[config.mk]
export PLATFORM = asap7
export DESIGN_NAME = rsp_fifo_drain
export DESIGN_NICKNAME = d
export VERILOG_FILES = /design/src/rtl/rsp_fifo_drain_pkg.sv /design/src/rtl/rsp_fifo_drain.sv
export SDC_FILE = /design/constraint.sdc
export NUM_CORES = 1
export LEC_CHECK = 0
export BUFFER_PORTS_ARGS = -buffer_cell BUFx2_ASAP7_75t_R
export CAP_MARGIN = 20
export CORE_ASPECT_RATIO = 1.1
export CORE_MARGIN = 1
export CORE_UTILIZATION = 58
export CORNER = BC
export CTS_CLUSTER_SIZE = 24
export DETAILED_ROUTE_END_ITERATION = 6
export PLACE_DENSITY = 0.87
export SLEW_MARGIN = 5
export SYNTH_ARGS = -nofsm -noshare
export SYNTH_HDL_FRONTEND = slang
export SYNTH_SLANG_ARGS = --single-unit
[constraint.sdc]
# times in ps, capacitances in fF
create_clock -name clk -period 270 [get_ports clk]
set_input_delay 13.5 -clock clk [delete_from_list [all_inputs] [get_ports clk]]
set_output_delay 13.5 -clock clk [all_outputs]
set_load 1 [all_outputs]
[src/rtl/rsp_fifo_drain_pkg.sv]
// Shared constants for the response-FIFO drain engine: FSM state encodings,
// the beat width toward the RISC-V core and the default sequence-ID width.
package rsp_fifo_drain_pkg;

  // Default sequence-ID width used when the instantiating level does not override it
  localparam int NOU_SID_WIDTH_DEF = 8;

  // Width of one response beat presented to the core
  localparam int BEAT_W = 32;

  // Drain FSM state encodings (plain constants so legacy tools can consume them)
  localparam logic [1:0] ST_IDLE    = 2'd0;
  localparam logic [1:0] ST_RD_WAIT = 2'd1;
  localparam logic [1:0] ST_SEND_LO = 2'd2;
  localparam logic [1:0] ST_SEND_HI = 2'd3;

  // True in the two states that present a beat to the core
  function automatic logic is_send_state(input logic [1:0] st);
    return (st == ST_SEND_LO) || (st == ST_SEND_HI);
  endfunction

endpackage

[src/rtl/rsp_fifo_drain.sv]
// Drains entries from a synchronous-read response FIFO and presents each one
// to the RISC-V core as one (narrow) or two (wide) 32-bit beats with a
// valid/ready handshake. Every entry follows the same path:
// IDLE/last-beat pop -> RD_WAIT capture -> SEND_LO [-> SEND_HI].
module rsp_fifo_drain
  import rsp_fifo_drain_pkg::*;
#(
  parameter int NOU_SID_WIDTH  = NOU_SID_WIDTH_DEF,
  parameter int RSP_DATA_WIDTH = 64
) (
  input  logic                                    clk,
  input  logic                                    rst,
  input  logic                                    rsp_fifo_empty,
  output logic                                    rsp_fifo_rd_en,
  input  logic [NOU_SID_WIDTH+RSP_DATA_WIDTH:0]   rsp_fifo_rd_data,
  output logic                                    rv_rsp_vld,
  input  logic                                    rv_rsp_rdy,
  output logic [BEAT_W-1:0]                       rv_rsp_data,
  output logic [NOU_SID_WIDTH-1:0]                rv_rsp_sid,
  output logic                                    rv_rsp_last,
  output logic                                    drain_busy,
  output logic [15:0]                             rsp_cnt
);

  localparam int ENTRY_W = 1 + NOU_SID_WIDTH + RSP_DATA_WIDTH;

  logic [1:0]         state_q, state_d;
  logic [ENTRY_W-1:0] hold_q, hold_d;
  logic [15:0]        cnt_q, cnt_d;

  logic wide;
  logic last_hs;

  assign wide = hold_q[ENTRY_W-1];

  // Beat presentation: outputs are zero whenever no beat is valid, and are
  // taken purely from the holding register so they stay stable until accepted
  always_comb begin
    rv_rsp_vld  = 1'b0;
    rv_rsp_data = '0;
    rv_rsp_sid  = '0;
    rv_rsp_last = 1'b0;
    if (is_send_state(state_q)) begin
      rv_rsp_vld = 1'b1;
      rv_rsp_sid = hold_q[RSP_DATA_WIDTH +: NOU_SID_WIDTH];
      if (state_q == ST_SEND_LO) begin
        rv_rsp_data = hold_q[BEAT_W-1:0];
        rv_rsp_last = ~wide;
      end else begin
        rv_rsp_data = hold_q[2*BEAT_W-1:BEAT_W];
        rv_rsp_last = 1'b1;
      end
    end
  end

  assign last_hs = rv_rsp_vld & rv_rsp_rdy & rv_rsp_last;

  // Pop when idle or when the final beat of an entry is accepted, so a queued
  // entry follows with a single bubble; reset holds the pop off immediately
  assign rsp_fifo_rd_en = ~rst & ~rsp_fifo_empty & ((state_q == ST_IDLE) | last_hs);

  assign drain_busy = (state_q != ST_IDLE);
  assign rsp_cnt    = cnt_q;

  // Next-state, capture and completion-count logic
  always_comb begin
    state_d = state_q;
    hold_d  = hold_q;
    cnt_d   = cnt_q + {15'd0, last_hs};
    case (state_q)
      ST_IDLE: begin
        if (!rsp_fifo_empty) state_d = ST_RD_WAIT;
      end
      ST_RD_WAIT: begin
        hold_d  = rsp_fifo_rd_data;
        state_d = ST_SEND_LO;
      end
      ST_SEND_LO: begin
        if (rv_rsp_rdy) begin
          if (wide)                state_d = ST_SEND_HI;
          else if (rsp_fifo_empty) state_d = ST_IDLE;
          else                     state_d = ST_RD_WAIT;
        end
      end
      ST_SEND_HI: begin
        if (rv_rsp_rdy) state_d = rsp_fifo_empty ? ST_IDLE : ST_RD_WAIT;
      end
      default: state_d = ST_IDLE;
    endcase
  end

  // State registers; reset drops any entry in flight and clears the count
  always_ff @(posedge clk or posedge rst) begin
    if (rst) begin
      state_q <= ST_IDLE;
      hold_q  <= '0;
      cnt_q   <= '0;
    end else begin
      state_q <= state_d;
      hold_q  <= hold_d;
      cnt_q   <= cnt_d;
    end
  end

endmodule
* Yosys cells after proc, flatten, opt, wreduce, memory -nomap -nowiden
Index checks and enable logic that the tools add are counted.
W data, S select, Z words.
** Word-level totals
- Latch bits :: 0
- Bits in read-only memories :: 0
- Memory bits (writable) :: 0
- Memories :: 0
- Bits in registers :: 91
** Cells by class
- Add/sub/neg operators :: 1
- Equality and inequality tests :: 6
- Reductions and logical operators :: 4
- Shift-type cells :: 0
- Order comparisons :: 0
- Div/mod/pow operators :: 0
- Bitwise gates (word level) :: 8
- Multiplexer cells :: 12
- Multipliers :: 0
** Operators by type and width (number)
- $mux W32 :: 2
- $add A16 B1 Y16 :: 1
- $mux W2 :: 4
- $mux W8 :: 1
- $pmux W2 S4 :: 1
- $ne A2 B2 Y1 const B :: 3
- $and A1 B1 Y1 :: 4
- $eq A2 B2 Y1 const B :: 2
- $mux W1 :: 4
- $not A1 Y1 :: 3
- $reduce_and A3 Y1 :: 1
- $eq A2 B1 Y1 const B :: 1
- $logic_not A2 Y1 :: 1
- $reduce_bool A2 Y1 :: 1
- $logic_or A1 B1 Y1 :: 1
- $or A1 B1 Y1 :: 1

* Logic depth before layout (Yosys ltp)
- Depth in word-level cells :: 7
- Mapped depth :: 6
- Mapped depth without buffers :: 5

* Worst setup path after synthesis
OpenSTA, ideal clock, no wires.
- Path type :: register -> register
- From :: reg cnt_q[1], in the netlist rsp_cnt[1]
- To :: reg cnt_q[14], in the netlist rsp_cnt[14]
- Cell stages (with the launch flop) :: 6
- Data required time :: 254.8 ps
- Buffers on the path :: 1
- Arrival time :: 179.7 ps
- Slack :: 75.1 ps
- Path through :: DFFASRHQNx1 OR4x1 OR5x1 BUFx3 OR5x1 XNOR2x1
** Between the ends
- Longest elaborated chain between the ends :: 1
** Ends and longest elaborated chain
- start: declaration :: RTL line rsp_fifo_drain.sv:29 : logic [15:0] cnt_q, cnt_d;
- start signal: assignment :: RTL line rsp_fifo_drain.sv:101 : cnt_q <= cnt_d;
- $add A16 B1 Y16 :: RTL line rsp_fifo_drain.sv:69 : cnt_d = cnt_q + {15'd0, last_hs};
- named net cnt_d[14] :: RTL line rsp_fifo_drain.sv:29
The timed path passes the listed nets, and every way through them passes these cells.
A chain may end at the register's enable or synchronous reset.

* Final worst setup path
- From :: reg state_q[1]
- To :: out rv_rsp_data[5]
** Between the ends
- Longest elaborated chain between the ends :: 3
** Ends and longest elaborated chain
- start: declaration :: RTL line rsp_fifo_drain.sv:27 : logic [1:0] state_q, state_d;
- start signal: assignment :: RTL line rsp_fifo_drain.sv:99 : state_q <= state_d;
- $eq A2 B2 Y1 (on tied branches) :: RTL line rsp_fifo_drain_pkg.sv:19, rsp_fifo_drain.sv:46
- $mux W32 / $logic_or A1 B1 Y1 (equally long branches) :: RTL line rsp_fifo_drain.sv:46, rsp_fifo_drain_pkg.sv:19
- $mux W32 (*) :: RTL line rsp_fifo_drain.sv:43 : if (is_send_state(state_q)) begin
- end: declaration :: RTL line rsp_fifo_drain.sv:18 : output logic [BEAT_W-1:0] rv_rsp_data,
Mark *: on every way between the ends. The rest lies on a longest branch, timed or not.

==> impl_metrics.py <==
metrics = {
    "outcome": {
        "status": "finished, violations left",
        "violations": "hold timing",
    },
    "drt": {
        "finalWirelength_um": 1740,
        "antenna_left": 0,
        "wl_m4_um": 185,
        "wl_m2_um": 502,
        "dr.pass1.iters": 4,
        "drc": 0,
        "vias": 5910,
        "wl_m3_um": 925,
        "post_drt_wl_per_cell_um": 1.87,
        "via_per_inst": 6.38,
        "drt-initial-drc-count": 157,
    },
    "synthesis": {
        "synth.ff_latch_count": 91,
        "synth_area_um2": 65.9,
        "avgSynthCellArea_um2": 0.149,
        "yosysSeqAreaShare_pct": 52.3,
        "synthCells": 443,
        "yosys_warnings": 1,
        "ys_types": 20,
    },
    "global_route": {
        "grt_util_all_layers_pct": 12.6,
        "grt_overflow": 0,
        "grt_pass1_wl_um": 2650,
        "first_global_vias": 5605,
        "grt_start_max_net_pins": 92,
    },
    "clock_network": {
        "clock_latency_ps": 48,
        "htree_levels": 3,
        "cts_setup_buffers": 0,
        "cts_buffer_depth": 2,
        "cts_tree": "done",
        "cts_buffers": 9,
        "cts_root_buf": "BUFx4",
        "clkTransAtPathRegs_ps": 20,
        "cts_num_sinks": 91,
    },
    "timing": {
        "drv_slew": 0,
        "fin_crit_ps": 262,
        "tightest_slew_ps": 220,
        "slew_headroom_pct": 31.3,
        "hold_viol_final": 10,
        "max_freq_ghz": 3.81,
        "fin_ws_ps": 7.59,
        "finalClockSkew_ps": 2.64,
        "period_share_pct": 97.2,
        "setup_viol": 0,
        "hold_ws_ps": -8.78,
    },
    "layout": {
        "fin_cells": 927,
        "drive_gt1_share_pct": 56.1,
        "nets": 917,
        "area_delta_synth_final_pct": 45.8,
        "n_antenna_cell": 0,
        "final_util_pct": 86.0,
    },
    "die": {
        "dieArea_um2": 160,
        "die_h_um": 13.2,
        "coreArea_um2": 112,
        "num_rows": 41,
        "start_util_pct": 59.0,
        "fp.dieW_um": 12.2,
        "io_pins": 137,
    },
    "power": {
        "power.density_mw_per_mm2": 32100,
        "leakage_nw": 47.0,
        "peakVddDrop_uv": 14600,
        "power.total_w": 0.00308,
    },
    "worst_setup_path": {
        "worstSetupEndpointType": "output pin",
        "path_max_fanout": 44,
        "arrival_ps": 249,
        "critPathKind": "register to output pin",
        "slowest_delay_ps": 54,
        "crit_required_ps": 257,
        "startpoint": "state_q[1]$_DFFE_PP0P_",
        "crit_chain": "BUFx4 > INVx1 > BUFx3 > OA211x2 > BUFx2",
        "cp_slowest_cell": "DFFASRHQNx1",
        "rr_startpoint": "state_q[1]$_DFFE_PP0P_",
        "critPathLaunchType": "register",
    },
    "placed_design": {
        "hpwl_um": 999,
        "dp.cells": 732,
        "routabilityCongestion": 0.569,
        "dp_slack_ps": 61.4,
        "port_buffers": 136,
    },
    "min_path": {
        "hp-class": "primary input to async pin",
    },
    "flow_run": {
        "cap_viol_max_count": 0,
    },
}
[metrics by stage]
step | instance area (um^2) | hold slack (ps) | setup TNS [ps]
floorplan | 69.9 | 18.4 | 0
global placement | 81.2 | 29.8 | 0
detailed placement | 81.2 | 29.9 | 0
CTS | 94.0 | -14.8 | 0
global route | 96.1 | -0.289 | -2.49
finish | 96.1 | -8.78 | 0
[cell usage after synthesis]
| cell type | n | area share, % |
|---|---|---|
| NOR2x1 | 10 | 1.3 |
| NAND2x1 | 75 | 10 |
| AO211x2 | 1 | 0.35 |
| AO21x1 | 34 | 4.5 |
| OR4x1 | 2 | 0.31 |
| AND2x2 | 4 | 0.53 |
| OA21x2 | 74 | 11 |
| OA211x2 | 33 | 5.8 |
| BUFx3 | 2 | 0.27 |
| OR3x1 | 6 | 0.80 |
| XNOR2x1 | 3 | 0.80 |
| BUFx2 | 29 | 3.2 |
| TIEHIx1 | 1 | 0.066 |
| OR2x2 | 6 | 0.80 |
| XNOR2x2 | 10 | 2.4 |
| OAI21x1 | 4 | 0.71 |
| BUFx6f | 1 | 0.22 |
| DFFASRHQNx1 | 91 | 52 |
| INVx1 | 54 | 3.6 |
| OR5x1 | 3 | 0.53 |
[report_power, final]
part | total [W] | switching [W] | internal [W]
clock | 0.000330 | 0.000173 | 0.000157
sequential | 0.00106 | 0.000174 | 0.000882
combinational | 0.00170 | 0.000763 | 0.000937
[sequential cells by signal (all words and copies together) (netlist names)]
register  cells
hold_q       73
rsp_cnt      16
state_q       2
[logic make-up after synthesis]
group / synth area share (%)
other: 0.0663
buffers and inverters: 7.28
AOI/OAI and AO/OA: 22.9
and+or+nand+nor: 14.2
DFF: 52.3
xor gates and xnor gates: 3.23
[layout make-up]
type	count	area (um^2)
Multi-Input combinational cell	265	26.7
Clock inverter	3	0.219
Timing Repair Buffer	328	24.3
Fill cell	391	15.7
Tap cell	82	2.39
Inverter	54	2.38
Clock buffer	13	1.63
Sequential cell	91	34.5
Tie cell	91	3.98
[repair_timing]
item                                    in CTS  in global routing
hold buffers                               151                 28
endpoints found under the hold margin       93                 62
endpoints found under the setup margin       0                 21
resized for setup                            0                  1
[path summary, 6_finish.rpt]
check                      depth (start not counted)  slack (ps)                      to
max in group asynchronous                          4         204  hold_q[56]$_DFFE_PP0P_
min reg2reg                                        2          42   rsp_cnt[15]$_DFF_PP0_
max                                                5           8          rv_rsp_data[5]
min in group clk                                   4           2  hold_q[31]$_DFFE_PP0P_
max reg2reg                                        6          56  state_q[0]$_DFFE_PP0P_
min                                                4          -9  hold_q[26]$_DFFE_PP0P_
[routing by layer]
layer  track usage (%)  share of wire [%]  vias up
M1                   -                  -     2143
M2                25.8                 29     3142
M3                26.3                 53      501
M4                3.64                 11      124
M5                6.32                7.2        0
M6                   0                  0        0
M7                   0                  0        -
[cell usage in the layout (no fill, tap or decap), types with 6 or more instances in the layout]
| master | netlist | routed |
|---|---|---|
| BUFx2 | 29 | 316 |
| DFFASRHQNx1 | 91 | 91 |
| TIEHIx1 | 1 | 91 |
| OA21x2 | 74 | 74 |
| NAND2x1 | 75 | 74 |
| INVx1 | 54 | 53 |
| AO21x1 | 34 | 34 |
| OA211x2 | 33 | 33 |
| XNOR2x2 | 10 | 10 |
| NOR2x1 | 10 | 10 |
| BUFx4 | 0 | 10 |
| BUFx3 | 2 | 8 |
| OR3x1 | 6 | 6 |
| OR2x2 | 6 | 6 |
[worst max-delay path: cells and delay by family, from the launching register on]
family	cells	cell delay (ps)
buf+inv	4	105
compound gates	1	34
flops	1	54
Note: power is estimated with default switching activity, not from simulation.
